<file path="config.mk">
export PLATFORM = ihp-sg13g2
export DESIGN_NAME = fpu_ds_arbiter_flat
export DESIGN_NICKNAME = d
export VERILOG_FILES = /design/src/rtl/fpu_ds_arbiter_if.sv /design/src/rtl/fpu_ds_arbiter.sv /design/src/flat_wrapper.sv
export SDC_FILE = /design/constraint.sdc
export NUM_CORES = 1
export LEC_CHECK = 0
export BUFFER_PORTS_ARGS = -buffer_cell sg13g2_buf_2
export CORE_UTILIZATION = 44
export CTS_CLUSTER_DIAMETER = 40
export CTS_CLUSTER_SIZE = 6
export DETAILED_ROUTE_END_ITERATION = 12
export HOLD_SLACK_MARGIN = 0.06
export PLACE_DENSITY = 0.78
export SKIP_CTS_REPAIR_TIMING = 1
export SYNTH_ARGS = -nofsm -noshare
export SYNTH_HDL_FRONTEND = slang
export SYNTH_SLANG_ARGS = --single-unit
</file>
<file path="constraint.sdc">
create_clock -name clk -period 1.1 [get_ports clk]
set_input_delay 0.11 -clock clk [delete_from_list [all_inputs] [get_ports clk]]
set_output_delay 0.11 -clock clk [all_outputs]
set_load 0.02 [all_outputs]
</file>
<file path="src/rtl/fpu_ds_arbiter_if.sv">
// fpu_ds_arbiter_if: thread request/result and div-sqrt unit bus between the arbiter (slave) and its environment (master)
interface fpu_ds_arbiter_if #(
  parameter int WIDTH = 32
);
  logic req0;
  logic req1;
  logic op0;
  logic op1;
  logic [WIDTH-1:0] a0;
  logic [WIDTH-1:0] b0;
  logic [WIDTH-1:0] a1;
  logic [WIDTH-1:0] b1;
  logic kill0;
  logic kill1;
  logic [WIDTH-1:0] fu_result;
  logic fu_start;
  logic fu_op;
  logic [WIDTH-1:0] fu_a;
  logic [WIDTH-1:0] fu_b;
  logic done0;
  logic done1;
  logic [WIDTH-1:0] result;
  logic stall_div_sqrt0;
  logic stall_div_sqrt1;
  logic busy;
  logic owner;
  logic [4:0] count;
  modport master (
    output req0, req1, op0, op1, a0, b0, a1, b1, kill0, kill1, fu_result,
    input fu_start, fu_op, fu_a, fu_b, done0, done1, result,
    input stall_div_sqrt0, stall_div_sqrt1, busy, owner, count
  );
  modport slave (
    input req0, req1, op0, op1, a0, b0, a1, b1, kill0, kill1, fu_result,
    output fu_start, fu_op, fu_a, fu_b, done0, done1, result,
    output stall_div_sqrt0, stall_div_sqrt1, busy, owner, count
  );
endinterface

</file>
<file path="src/rtl/fpu_ds_arbiter.sv">
// fpu_ds_arbiter: two-thread round-robin arbiter/sequencer for the shared FP div/sqrt unit (DS_ARB_FIXED_PRIO_EN: thread 0 wins ties)
module fpu_ds_arbiter #(
  parameter int WIDTH = 32,
  parameter int DIV_CYCLES = 20,
  parameter int SQRT_CYCLES = 12
) (
  input logic clk,
  input logic rst,
  fpu_ds_arbiter_if.slave ds
);
  typedef enum logic [1:0] {IDLE, BUSY, DONE} state_t;
  localparam logic [4:0] DIV_LD = 5'(DIV_CYCLES - 1);
  localparam logic [4:0] SQRT_LD = 5'(SQRT_CYCLES - 1);
  state_t state_q, state_d;
  logic owner_q, owner_d;
  logic abort_q, abort_d;
  logic start_q, start_d;
  logic op_q, op_d;
  logic [4:0] count_q, count_d;
  logic [WIDTH-1:0] a_q, a_d;
  logic [WIDTH-1:0] b_q, b_d;
  logic [WIDTH-1:0] result_q, result_d;
  logic v0, v1, win, kill_own;
  assign v0 = ds.req0 && !ds.kill0;
  assign v1 = ds.req1 && !ds.kill1;
  assign kill_own = owner_q ? ds.kill1 : ds.kill0;
`ifdef DS_ARB_FIXED_PRIO_EN
  assign win = !v0;
`else
  logic prio_q;
  always_ff @(posedge clk)
    if (rst) prio_q <= 1'b0;
    else if (state_q == DONE) prio_q <= !owner_q;
  assign win = v0 && v1 ? prio_q : v1;
`endif
  always_comb begin
    state_d = state_q;
    owner_d = owner_q;
    abort_d = abort_q;
    start_d = 1'b0;
    op_d = op_q;
    count_d = count_q;
    a_d = a_q;
    b_d = b_q;
    result_d = result_q;
    if (state_q == IDLE && (v0 || v1)) begin
      state_d = BUSY;
      owner_d = win;
      start_d = 1'b1;
      op_d = win ? ds.op1 : ds.op0;
      a_d = win ? ds.a1 : ds.a0;
      b_d = win ? ds.b1 : ds.b0;
      count_d = op_d ? SQRT_LD : DIV_LD;
    end else if (state_q == BUSY) begin
      abort_d = abort_q || kill_own;
      count_d = count_q == 5'd0 ? 5'd0 : count_q - 5'd1;
      state_d = count_q == 5'd0 ? DONE : BUSY;
      result_d = count_q == 5'd0 && !abort_d ? ds.fu_result : result_q;
    end else if (state_q == DONE) begin
      state_d = IDLE;
      abort_d = 1'b0;
    end
  end
  always_ff @(posedge clk)
    if (rst) begin
      state_q <= IDLE;
      owner_q <= 1'b0;
      abort_q <= 1'b0;
      start_q <= 1'b0;
      op_q <= 1'b0;
      count_q <= 5'd0;
      a_q <= '0;
      b_q <= '0;
      result_q <= '0;
    end else begin
      state_q <= state_d;
      owner_q <= owner_d;
      abort_q <= abort_d;
      start_q <= start_d;
      op_q <= op_d;
      count_q <= count_d;
      a_q <= a_d;
      b_q <= b_d;
      result_q <= result_d;
    end
  assign ds.fu_start = start_q;
  assign ds.fu_op = op_q;
  assign ds.fu_a = a_q;
  assign ds.fu_b = b_q;
  assign ds.result = result_q;
  assign ds.busy = state_q != IDLE;
  assign ds.owner = owner_q;
  assign ds.count = count_q;
  assign ds.done0 = state_q == DONE && !abort_q && !owner_q;
  assign ds.done1 = state_q == DONE && !abort_q && owner_q;
  assign ds.stall_div_sqrt0 = ds.req0 && !ds.done0 && !ds.kill0;
  assign ds.stall_div_sqrt1 = ds.req1 && !ds.done1 && !ds.kill1;
endmodule

</file>
<file path="src/flat_wrapper.sv">
// flat-port wrapper written by rule: the top's interface ports become plain ports
module fpu_ds_arbiter_flat 
#(
  parameter int WIDTH = 32,
  parameter int DIV_CYCLES = 20,
  parameter int SQRT_CYCLES = 12
)
  (clk, rst, ds_req0, ds_req1, ds_op0, ds_op1, ds_a0, ds_b0, ds_a1, ds_b1, ds_kill0, ds_kill1, ds_fu_result, ds_fu_start, ds_fu_op, ds_fu_a, ds_fu_b, ds_done0, ds_done1, ds_result, ds_stall_div_sqrt0, ds_stall_div_sqrt1, ds_busy, ds_owner, ds_count);
  fpu_ds_arbiter_if #(.WIDTH(WIDTH)) ds_i ();
  input logic clk;
  input logic rst;
  input wire logic [$bits(ds_i.req0)-1:0] ds_req0;
  input wire logic [$bits(ds_i.req1)-1:0] ds_req1;
  input wire logic [$bits(ds_i.op0)-1:0] ds_op0;
  input wire logic [$bits(ds_i.op1)-1:0] ds_op1;
  input wire logic [$bits(ds_i.a0)-1:0] ds_a0;
  input wire logic [$bits(ds_i.b0)-1:0] ds_b0;
  input wire logic [$bits(ds_i.a1)-1:0] ds_a1;
  input wire logic [$bits(ds_i.b1)-1:0] ds_b1;
  input wire logic [$bits(ds_i.kill0)-1:0] ds_kill0;
  input wire logic [$bits(ds_i.kill1)-1:0] ds_kill1;
  input wire logic [$bits(ds_i.fu_result)-1:0] ds_fu_result;
  output wire logic [$bits(ds_i.fu_start)-1:0] ds_fu_start;
  output wire logic [$bits(ds_i.fu_op)-1:0] ds_fu_op;
  output wire logic [$bits(ds_i.fu_a)-1:0] ds_fu_a;
  output wire logic [$bits(ds_i.fu_b)-1:0] ds_fu_b;
  output wire logic [$bits(ds_i.done0)-1:0] ds_done0;
  output wire logic [$bits(ds_i.done1)-1:0] ds_done1;
  output wire logic [$bits(ds_i.result)-1:0] ds_result;
  output wire logic [$bits(ds_i.stall_div_sqrt0)-1:0] ds_stall_div_sqrt0;
  output wire logic [$bits(ds_i.stall_div_sqrt1)-1:0] ds_stall_div_sqrt1;
  output wire logic [$bits(ds_i.busy)-1:0] ds_busy;
  output wire logic [$bits(ds_i.owner)-1:0] ds_owner;
  output wire logic [$bits(ds_i.count)-1:0] ds_count;
  assign ds_i.req0 = ds_req0;
  assign ds_i.req1 = ds_req1;
  assign ds_i.op0 = ds_op0;
  assign ds_i.op1 = ds_op1;
  assign ds_i.a0 = ds_a0;
  assign ds_i.b0 = ds_b0;
  assign ds_i.a1 = ds_a1;
  assign ds_i.b1 = ds_b1;
  assign ds_i.kill0 = ds_kill0;
  assign ds_i.kill1 = ds_kill1;
  assign ds_i.fu_result = ds_fu_result;
  assign ds_fu_start = ds_i.fu_start;
  assign ds_fu_op = ds_i.fu_op;
  assign ds_fu_a = ds_i.fu_a;
  assign ds_fu_b = ds_i.fu_b;
  assign ds_done0 = ds_i.done0;
  assign ds_done1 = ds_i.done1;
  assign ds_result = ds_i.result;
  assign ds_stall_div_sqrt0 = ds_i.stall_div_sqrt0;
  assign ds_stall_div_sqrt1 = ds_i.stall_div_sqrt1;
  assign ds_busy = ds_i.busy;
  assign ds_owner = ds_i.owner;
  assign ds_count = ds_i.count;
  fpu_ds_arbiter #(.WIDTH(WIDTH), .DIV_CYCLES(DIV_CYCLES), .SQRT_CYCLES(SQRT_CYCLES)) u_core (.clk(clk), .rst(rst), .ds(ds_i));
endmodule
</file>
<file path="ihp-sg13g2_excerpts/config.mk">
# Excerpt of ihp-sg13g2/config.mk
# A value set with ?= is a default, which the design's own settings replace.
export DONT_USE_CELLS += \
sg13g2_lgcp_1 \
sg13g2_sighold \
sg13g2_slgcp_1 \
sg13g2_dfrbp_2
export MIN_ROUTING_LAYER    ?= Metal2
export MAX_ROUTING_LAYER    ?= Metal5
</file>
<file path="ihp-sg13g2_excerpts/tech.lef">
# Excerpt of ihp-sg13g2/lef/sg13g2_tech.lef
LAYER Metal2
  TYPE ROUTING ;
  DIRECTION VERTICAL ;
  PITCH 0.48 ;
  WIDTH 0.20 ;
END Metal2
LAYER Metal3
  TYPE ROUTING ;
  DIRECTION HORIZONTAL ;
  PITCH 0.42 ;
  WIDTH 0.20 ;
END Metal3
LAYER Metal4
  TYPE ROUTING ;
  DIRECTION VERTICAL ;
  PITCH 0.48 ;
  WIDTH 0.20 ;
END Metal4
LAYER Metal5
  TYPE ROUTING ;
  DIRECTION HORIZONTAL ;
  PITCH 0.42 ;
  WIDTH 0.20 ;
END Metal5
# Excerpt of ihp-sg13g2/lef/sg13g2_stdcell.lef
SITE CoreSite
  CLASS CORE ;
  SIZE 0.48 BY 3.78 ;
END CoreSite
</file>
<file path="ihp-sg13g2_excerpts/setRC.tcl">
# Excerpt of ihp-sg13g2/setRC.tcl
# Resistance in kohm and capacitance in pF, per um of wire. Final timing uses extracted values instead.
set_layer_rc -layer Metal2 -resistance 2.53519E-03 -capacitance 1.69121E-04
set_layer_rc -layer Metal3 -resistance 1.54329E-03 -capacitance 1.82832E-04
set_layer_rc -layer Metal4 -resistance 6.31424E-04 -capacitance 1.66454E-04
set_layer_rc -layer Metal5 -resistance 6.84051E-04 -capacitance 8.57431E-05
set_wire_rc -signal -resistance 2.07259E-03 -capacitance 1.73072E-04
set_wire_rc -clock -resistance 2.48603E-03 -capacitance 1.44812E-04
</file>
<file path="ihp-sg13g2_excerpts/cells.lib">
/* An excerpt, not the whole library; the values are those that the flow read. It holds, for a
   selection of cell families, the type with the most total area after synthesis. Some cells of the
   worst setup path after synthesis are included. Some of that path's arcs have their delay table,
   in full. Other cells, attributes and tables are omitted. */
/* ihp-sg13g2/lib/sg13g2_stdcell_typ_1p20V_25C.lib */
library (sg13g2_stdcell_typ_1p20V_25C) {
  delay_model : table_lookup;
  capacitive_load_unit (1,pf);
  leakage_power_unit : "1pW";
  time_unit : "1ns";
  voltage_unit : "1V";
  input_threshold_pct_fall : 50;
  input_threshold_pct_rise : 50;
  nom_temperature : 25;
  nom_voltage : 1.2;
  output_threshold_pct_fall : 50;
  output_threshold_pct_rise : 50;
  slew_lower_threshold_pct_fall : 20;
  slew_lower_threshold_pct_rise : 20;
  slew_upper_threshold_pct_fall : 80;
  slew_upper_threshold_pct_rise : 80;
  operating_conditions (sg13g2_stdcell_typ_1p20V_25C) {
    process : 1;
    temperature : 25;
    voltage : 1.2;
  }
  lu_table_template (TIMING_DELAY_7x7ds1) {
    variable_1 : input_net_transition;
    variable_2 : total_output_net_capacitance;
  }
  cell (sg13g2_a21oi_2) {
    area : 14.5152;
    pin (Y) {
      direction : "output";
      function : "!((A1*A2)+B1)";
      timing () {
        related_pin : "A1";
        timing_sense : negative_unate;
        timing_type : combinational;
        cell_rise (TIMING_DELAY_7x7ds1) {
          index_1 ("0.0186, 0.0966, 0.174, 0.3294, 0.6408, 1.263, 2.5074");
          index_2 ("0.001, 0.0468, 0.078, 0.1296, 0.216, 0.36, 0.6");
          values ( \
            "0.0426892, 0.17852, 0.269002, 0.418546, 0.668609, 1.08553, 1.78121", \
            "0.0672979, 0.210893, 0.301835, 0.45173, 0.702437, 1.11971, 1.81559", \
            "0.0802396, 0.238021, 0.330107, 0.480263, 0.7311, 1.14825, 1.84389", \
            "0.0951889, 0.285704, 0.384, 0.537452, 0.789222, 1.20678, 1.90207", \
            "0.110399, 0.361723, 0.476112, 0.64425, 0.905577, 1.32634, 2.02224", \
            "0.124845, 0.46811, 0.612654, 0.813549, 1.10723, 1.55231, 2.25791", \
            "0.1438, 0.608124, 0.804323, 1.06648, 1.4228, 1.93615, 2.69882" \
          );
        }
      }
    }
    pin (A1) {
      direction : "input";
      capacitance : 0.00581304;
    }
    pin (A2) {
      direction : "input";
      capacitance : 0.00608028;
    }
    pin (B1) {
      direction : "input";
      capacitance : 0.00564011;
    }
  }
  cell (sg13g2_dfrbpq_1) {
    area : 48.9888;
    cell_leakage_power : 510.516;
    pin (Q) {
      direction : "output";
      function : "IQ";
      timing () {
        related_pin : "CLK";
        timing_sense : non_unate;
        timing_type : rising_edge;
        cell_fall (TIMING_DELAY_7x7ds1) {
          index_1 ("0.0186, 0.0966, 0.174, 0.3294, 0.6408, 1.263, 2.5074");
          index_2 ("0.001, 0.0234, 0.039, 0.0648, 0.108, 0.18, 0.3");
          values ( \
            "0.154285, 0.209118, 0.243731, 0.300859, 0.396453, 0.555453, 0.820278", \
            "0.191894, 0.246853, 0.281603, 0.338701, 0.434144, 0.593605, 0.857955", \
            "0.217177, 0.272107, 0.306819, 0.363899, 0.459339, 0.618299, 0.883161", \
            "0.253708, 0.308658, 0.343414, 0.400468, 0.495945, 0.654813, 0.919667", \
            "0.304544, 0.359502, 0.394272, 0.451322, 0.546755, 0.705678, 0.97054", \
            "0.373717, 0.428682, 0.463415, 0.520528, 0.615938, 0.774976, 1.03977", \
            "0.460282, 0.51517, 0.549932, 0.607023, 0.702482, 0.861511, 1.12629" \
          );
        }
      }
    }
    pin (CLK) {
      direction : "input";
      capacitance : 0.00276968;
    }
    pin (D) {
      direction : "input";
      capacitance : 0.00141962;
    }
    pin (RESET_B) {
      direction : "input";
      capacitance : 0.00508666;
    }
    ff (IQ,IQN) {
      clear : "RESET_B'";
      clocked_on : "CLK";
      next_state : "D";
    }
  }
  cell (sg13g2_mux2_1) {
    area : 18.144;
    cell_leakage_power : 246.339;
    pin (X) {
      direction : "output";
      function : "(!S*A0)+(S*A1)";
    }
    pin (A0) {
      direction : "input";
      capacitance : 0.00278055;
    }
    pin (A1) {
      direction : "input";
      capacitance : 0.00288461;
    }
    pin (S) {
      direction : "input";
      capacitance : 0.00505031;
    }
  }
  cell (sg13g2_nor2_1) {
    area : 7.2576;
    cell_leakage_power : 82.9235;
    pin (Y) {
      direction : "output";
      function : "!(A+B)";
    }
    pin (A) {
      direction : "input";
      capacitance : 0.00304068;
    }
    pin (B) {
      direction : "input";
      capacitance : 0.00291906;
    }
  }
  cell (sg13g2_nor3_2) {
    area : 16.3296;
    pin (Y) {
      direction : "output";
      function : "!(A+B+C)";
      timing () {
        related_pin : "B";
        timing_sense : negative_unate;
        timing_type : combinational;
        cell_rise (TIMING_DELAY_7x7ds1) {
          index_1 ("0.0186, 0.0966, 0.174, 0.3294, 0.6408, 1.263, 2.5074");
          index_2 ("0.001, 0.0468, 0.078, 0.1296, 0.216, 0.36, 0.6");
          values ( \
            "0.0646975, 0.269395, 0.406645, 0.633352, 1.01275, 1.64505, 2.69874", \
            "0.0892436, 0.298488, 0.43628, 0.663492, 1.04352, 1.67575, 2.72967", \
            "0.103805, 0.324675, 0.46273, 0.689967, 1.07028, 1.70316, 2.75697", \
            "0.121817, 0.374676, 0.516109, 0.744561, 1.12484, 1.75806, 2.81241", \
            "0.144463, 0.459076, 0.61494, 0.853322, 1.23753, 1.87139, 2.92623", \
            "0.178861, 0.584793, 0.771326, 1.04058, 1.44919, 2.09473, 3.1501", \
            "0.233236, 0.762208, 1.00207, 1.33103, 1.8054, 2.50736, 3.5984" \
          );
        }
      }
    }
    pin (A) {
      direction : "input";
      capacitance : 0.00575969;
    }
    pin (B) {
      direction : "input";
      capacitance : 0.0057518;
    }
    pin (C) {
      direction : "input";
      capacitance : 0.00557185;
    }
  }
  cell (sg13g2_o21ai_1) {
    area : 9.072;
    cell_leakage_power : 126.64;
    pin (Y) {
      direction : "output";
      function : "!((A1+A2)*B1)";
    }
    pin (A1) {
      direction : "input";
      capacitance : 0.00337155;
    }
    pin (A2) {
      direction : "input";
      capacitance : 0.0033406;
    }
    pin (B1) {
      direction : "input";
      capacitance : 0.00320963;
    }
  }
}
</file>
== Word level (Yosys, flattened, before mapping) ==
Index checks and enable logic that the tools add are counted.
Word-level totals
  input port bits: 168
  flip-flop bits (word level): 108
  output and inout port bits: 109
Cells by class
  equality and inequality tests: 2
  mux-type cells: 16
  add/subtract/negate cells: 1
  reduce and logical (&&, ||, !) cells: 30
  bitwise logic cells: 1
Operators with widths (number)
  32-bit two-way mux: 2
  5-bit two-way mux: 4
  1-bit logical AND: 12
  1-bit logical NOT: 7
  1-bit two-way mux: 7
  2-bit two-way mux: 3
  2-bit nonzero test: 3
  5-bit logical NOT: 1
  5-bit by 1-bit subtractor with 5-bit output, second input constant: 1
  3-bit AND reduction: 1
  3-bit nonzero test: 1
  2-bit by 1-bit == test with 1-bit output, second input constant: 1
  2-bit == test, second input constant: 1
  2-bit logical NOT: 1
  1-bit logical OR: 2
  2-bit AND reduction: 1
  2-bit OR reduction: 1
  1-bit NOT: 1

== Logic depth before layout (Yosys ltp) ==
  depth in word-level cells: 7
  depth in mapped cells: 8

== Worst setup path before layout ==
Ideal clock, no wire load.
  kind: reg2reg
  start: register u_core.count_q[0], in the netlist u_core.ds.count[0]
  end: register u_core.result_q[10], in the netlist u_core.ds.result[10]
  clock period less this slack: 1.159 ns
  setup time: 0.128 ns
  arrival time: 1.031 ns
  cell stages (with the launch flop): 7
  slack: -0.059 ns
  buffers on the path: 1
  cell sequence: dfrbpq_1 -> nor3_2 -> nand2_2 -> nor4_2 -> buf_8 -> nand2_2 -> a21oi_2
On the way
  cells in the longest elaborated chain, start to end: 3
Ends and longest elaborated chain
  start: declaration: line fpu_ds_arbiter.sv:19  | logic [4:0] count_q, count_d;
  start signal: assignment: line fpu_ds_arbiter.sv:81  | count_q <= count_d;
  5-bit logical NOT: line fpu_ds_arbiter.sv:58  | result_d = count_q == 5'd0 && !abort_d ? ds.fu_result : result_q;
  1-bit logical AND: line fpu_ds_arbiter.sv:58
  3-bit AND reduction (no line)
  end signal: assignment: line fpu_ds_arbiter.sv:84  | result_q <= result_d;
  end: declaration: line fpu_ds_arbiter.sv:22  | logic [WIDTH-1:0] result_q, result_d;
Every way passes these cells.
A chain may end at the register's enable or synchronous reset.

== Worst setup path after layout ==
  start: register u_core.prio_q
  end: register u_core.b_q[31], in the netlist u_core.ds.fu_b[31]
On the way
  cells in the longest elaborated chain, start to end: 2
Ends and longest elaborated chain
  start: declaration: line fpu_ds_arbiter.sv:30  | logic prio_q;
  start signal: assignment: line fpu_ds_arbiter.sv:33  | else if (state_q == DONE) prio_q <= !owner_q;
  1-bit two-way mux: line fpu_ds_arbiter.sv:34  | assign win = v0 && v1 ? prio_q : v1;
  32-bit two-way mux: line fpu_ds_arbiter.sv:52  | b_d = win ? ds.b1 : ds.b0;
  end signal: assignment: line fpu_ds_arbiter.sv:73  | b_q <= '0;
  end signal: assignment: line fpu_ds_arbiter.sv:83  | b_q <= b_d;
  end: declaration: line fpu_ds_arbiter.sv:21  | logic [WIDTH-1:0] b_q, b_d;
Every way passes these cells.

== Use of the excerpt's cells after synthesis ==
Instances and area
  dfrbpq_1: number 108, total area 5290.8 sq um
  mux2_1: number 65, total area 1179.4 sq um
  nor2_1: number 136, total area 987.0 sq um
  o21ai_1: number 66, total area 598.8 sq um
  a21oi_2: number 31, total area 450.0 sq um
  nor3_2: number 1, total area 16.3 sq um
  types not in the excerpt (21): number 161, total area 1520.4 sq um
  total: number 568, total area 10042.7 sq um

== Slew, load and delay along the worst setup path after synthesis ==
Ideal clock, no wire load.
Start of the path
  kind: reg2reg
  clock arrival at the launching flip-flop: 0.0000 ns
Arc by arc
  dfrbpq_1: timing arc CLK to Q, edge in and out rise to fall, input transition 0.0000 ns, load 0.0382 pF, cell delay 0.2329 ns
  nor3_2: timing arc B to Y, edge in and out fall to rise, input transition 0.1227 ns, load 0.0060 pF, cell delay 0.1172 ns
  nand2_2: timing arc B to Y, edge in and out rise to fall, input transition 0.0862 ns, load 0.0196 pF, cell delay 0.0992 ns
  nor4_2: timing arc C to Y, edge in and out fall to rise, input transition 0.0774 ns, load 0.0323 pF, cell delay 0.2986 ns
  buf_8: timing arc A to X, edge in and out rise to rise, input transition 0.3281 ns, load 0.0595 pF, cell delay 0.1788 ns
  nand2_2: timing arc B to Y, edge in and out rise to fall, input transition 0.0547 ns, load 0.0059 pF, cell delay 0.0558 ns
  a21oi_2: timing arc A1 to Y, edge in and out fall to rise, input transition 0.0334 ns, load 0.0014 pF, cell delay 0.0486 ns
End of the path
  arrival time: 1.0312 ns
  data required time: 0.9717 ns
  slack: -0.0594 ns

==> impl_metrics.tcl <==
set metrics [dict create \
    path_buf_inv 3 \
    num_vias 5179 \
    core_mm2 0.0222 \
    antenna_found_initial 0 \
    io_pins 277 \
    drt_iter0_markers 188 \
    die_h_um 186 \
    grt_pass1_vias 5397 \
    worst_clock_skew_ps 4.90 \
    cts_tree "built" \
    path_delay_family "buffers and inverters" \
    grt_pass1_wl_um 37200 \
    violations "fanout limit" \
    dp_hpwl_um 21300 \
    cts.clk_slew.worst_paths_ps 30 \
    dr.pass1.iters 4 \
    ys_ff_latch 108 \
    drv_fanout 1 \
    cts_buffers 17 \
    crit_chain "inv_1 > a21oi_2 > buf_4 > buf_8 > mux2_1 > nor2_1 > nor2_1" \
    finalCritPeriodShare_pct 94.9 \
    layout.cells.non_filler 1065 \
    grt_max_degree 17 \
    syn_area_mm2 0.0100 \
    place_inst 988 \
    hold_viol 0 \
    synth.distinct_cells 27 \
    fp.dieArea_mm2 0.0346 \
    fin_tns_setup_ps 0 \
    die_w_um 186 \
    layout_common_cells "buf_2 (292), nor2_1 (133), tiehi (108), dfrbpq_1 (102), o21ai_1 (66)" \
    tightest_slew_ps 246 \
    gp_congestion 0.565 \
    max-cap-violations 0 \
    synth_sequential_area_ratio_pct 52.7 \
    max-vdd-ir-drop_mv 7.63 \
    worstPathRequired_ps 1270 \
    yosysWarnings 1 \
    critical_path_class "flop to flop" \
    routedWlPerCell_um 24.7 \
    crit_fanout 8 \
    syn_avg_cell_area_um2 17.7 \
    fmax_ghz 0.958 \
    syn_to_final_growth_pct 53.4 \
    endpoint_kind "flop" \
    finalCriticalPeriod_ps 1040 \
    finalNetCount 1220 \
    gr-usage-all-layers_pct 9.41 \
    arrival_ps 1220 \
    start_kind "flop" \
    hold_class "input port to flop" \
    taps 0 \
    insertion_delay_ps 290 \
    overflow 0 \
    drive_above_1_share_pct 39.6 \
    clk_path_buf_depth 2 \
    rsz0062_at_grt "yes" \
    power_density_mw_per_mm2 725 \
    clock-root-buffer "buf_8" \
    start_util_pct 45.2 \
    critPathMaxStageDelay_ps 180 \
    cts.sinks 108 \
    setup_viol 0 \
    cts-htree-levels 4 \
    num_antenna_cells 0 \
    p_total_mw 11.2 \
    core.rowCount 39 \
    maxSlewViolCount 0 \
    final_common_cell "buf_2" \
    crit_top_cell "nor2_1" \
    drt-total-wl_um 26400 \
    p_leak_nw 549 \
    ant_nets 0 \
    vias_per_cell 4.86 \
    slowest_stage "dfrbpq_1" \
    synth_cells 568 \
    status "finished, violations left" \
    relSlewSlack_pct 90.2 \
    io_buffers 276 \
    route.detailed.drc 0 \
]
-- worst paths after layout --
check | startpoint | to | slack (ps) | depth (start not counted)
max | u_core.prio_q | u_core.ds.fu_b[31] | 60 | 7
min | ds_a1[16] | u_core.ds.fu_a[16] | 90 | 4
max reg2reg | u_core.prio_q | u_core.ds.fu_b[31] | 60 | 7
min reg2reg | u_core.ds.fu_op | u_core.ds.fu_op | 290 | 2
-- cell type report --
| cell class | instances | area (um^2) |
|---|---|---|
| Clock buffer | 28 | 829 |
| Clock inverter | 4 | 21.8 |
| Fill cell | 1067 | 6810 |
| Inverter | 6 | 32.7 |
| Multi-Input combinational cell | 409 | 4300 |
| Sequential cell | 108 | 5300 |
| Tie cell | 108 | 784 |
| Timing Repair Buffer | 402 | 4140 |
-- kinds of logic (layout without fill, tap and decap cells) --
family / Yosys count / in the layout / synth area share [%]
and+or+nand+nor: 226 / 226 / 18.1
AOI/OAI and AO/OA: 118 / 118 / 12.4
DFF: 108 / 108 / 52.7
muxes: 65 / 65 / 11.7
buffers and inverters: 50 / 440 / 4.95
other: 1 / 108 / 0.0723
-- stage by stage --
stage / hold slack (ps) / util [%] / instance area, um^2 / worst slack (ps)
final: 92.6 / 69.4 / 15400 / 55.7
after global routing: 79.0 / 69.4 / 15400 / -21.6
after CTS: -37.3 / 65.9 / 14600 / -111
after detailed placement: 285 / 62.0 / 13800 / -179
after global placement: 281 / 62.0 / 13800 / 4.60
after floorplan: 214 / - / 10800 / -7.70
-- synthesized netlist by cell type (all sizes together) --
| cell type | n | share of area (%) |
|---|---|---|
| mux2 | 65 | 12 |
| a22oi | 1 | 0.11 |
| o21ai | 66 | 6.0 |
| nor2b | 2 | 0.18 |
| dfrbpq | 108 | 53 |
| inv | 6 | 0.33 |
| and2 | 1 | 0.090 |
| tiehi | 1 | 0.072 |
| nand2b | 6 | 0.60 |
| a21o | 2 | 0.25 |
| a21oi | 49 | 6.1 |
| or4 | 1 | 0.14 |
| nand2 | 71 | 6.3 |
| nor2 | 137 | 9.9 |
| nor4 | 1 | 0.22 |
| buf | 44 | 4.6 |
| nor3 | 5 | 0.52 |
| nand3 | 1 | 0.090 |
| or2 | 1 | 0.090 |
-- sequential cells by signal (all words and copies together), names as in the netlist --
signal              count
u_core.abort_q          1
u_core.state_q          2
u_core.ds.fu_op         1
u_core.ds.count         5
u_core.ds.owner         1
u_core.ds.fu_a         32
u_core.ds.fu_start      1
u_core.ds.fu_b         32
u_core.prio_q           1
u_core.ds.result       32
-- worst min-delay path: stages --
cell	delay, ps
buf_2	50
mux2_1	80
nor2_1	30
nor2_1	50
-- power by group --
part | switching [mW] | total [mW] | internal (mW)
Clock | 1.15 | 3.45 | 2.30
Combinational | 0.951 | 1.82 | 0.872
Sequential | 0.126 | 5.89 | 5.77
-- metal layers --
metal   GRT usage [%]  wire, um  vias up
Metal3           15.6     11600       53
Metal1              -         -     2843
Metal2           22.7     14500     2283
Metal4              0       197        0
Metal5              0         0        -
Note: power is estimated with default switching activity, not from simulation.
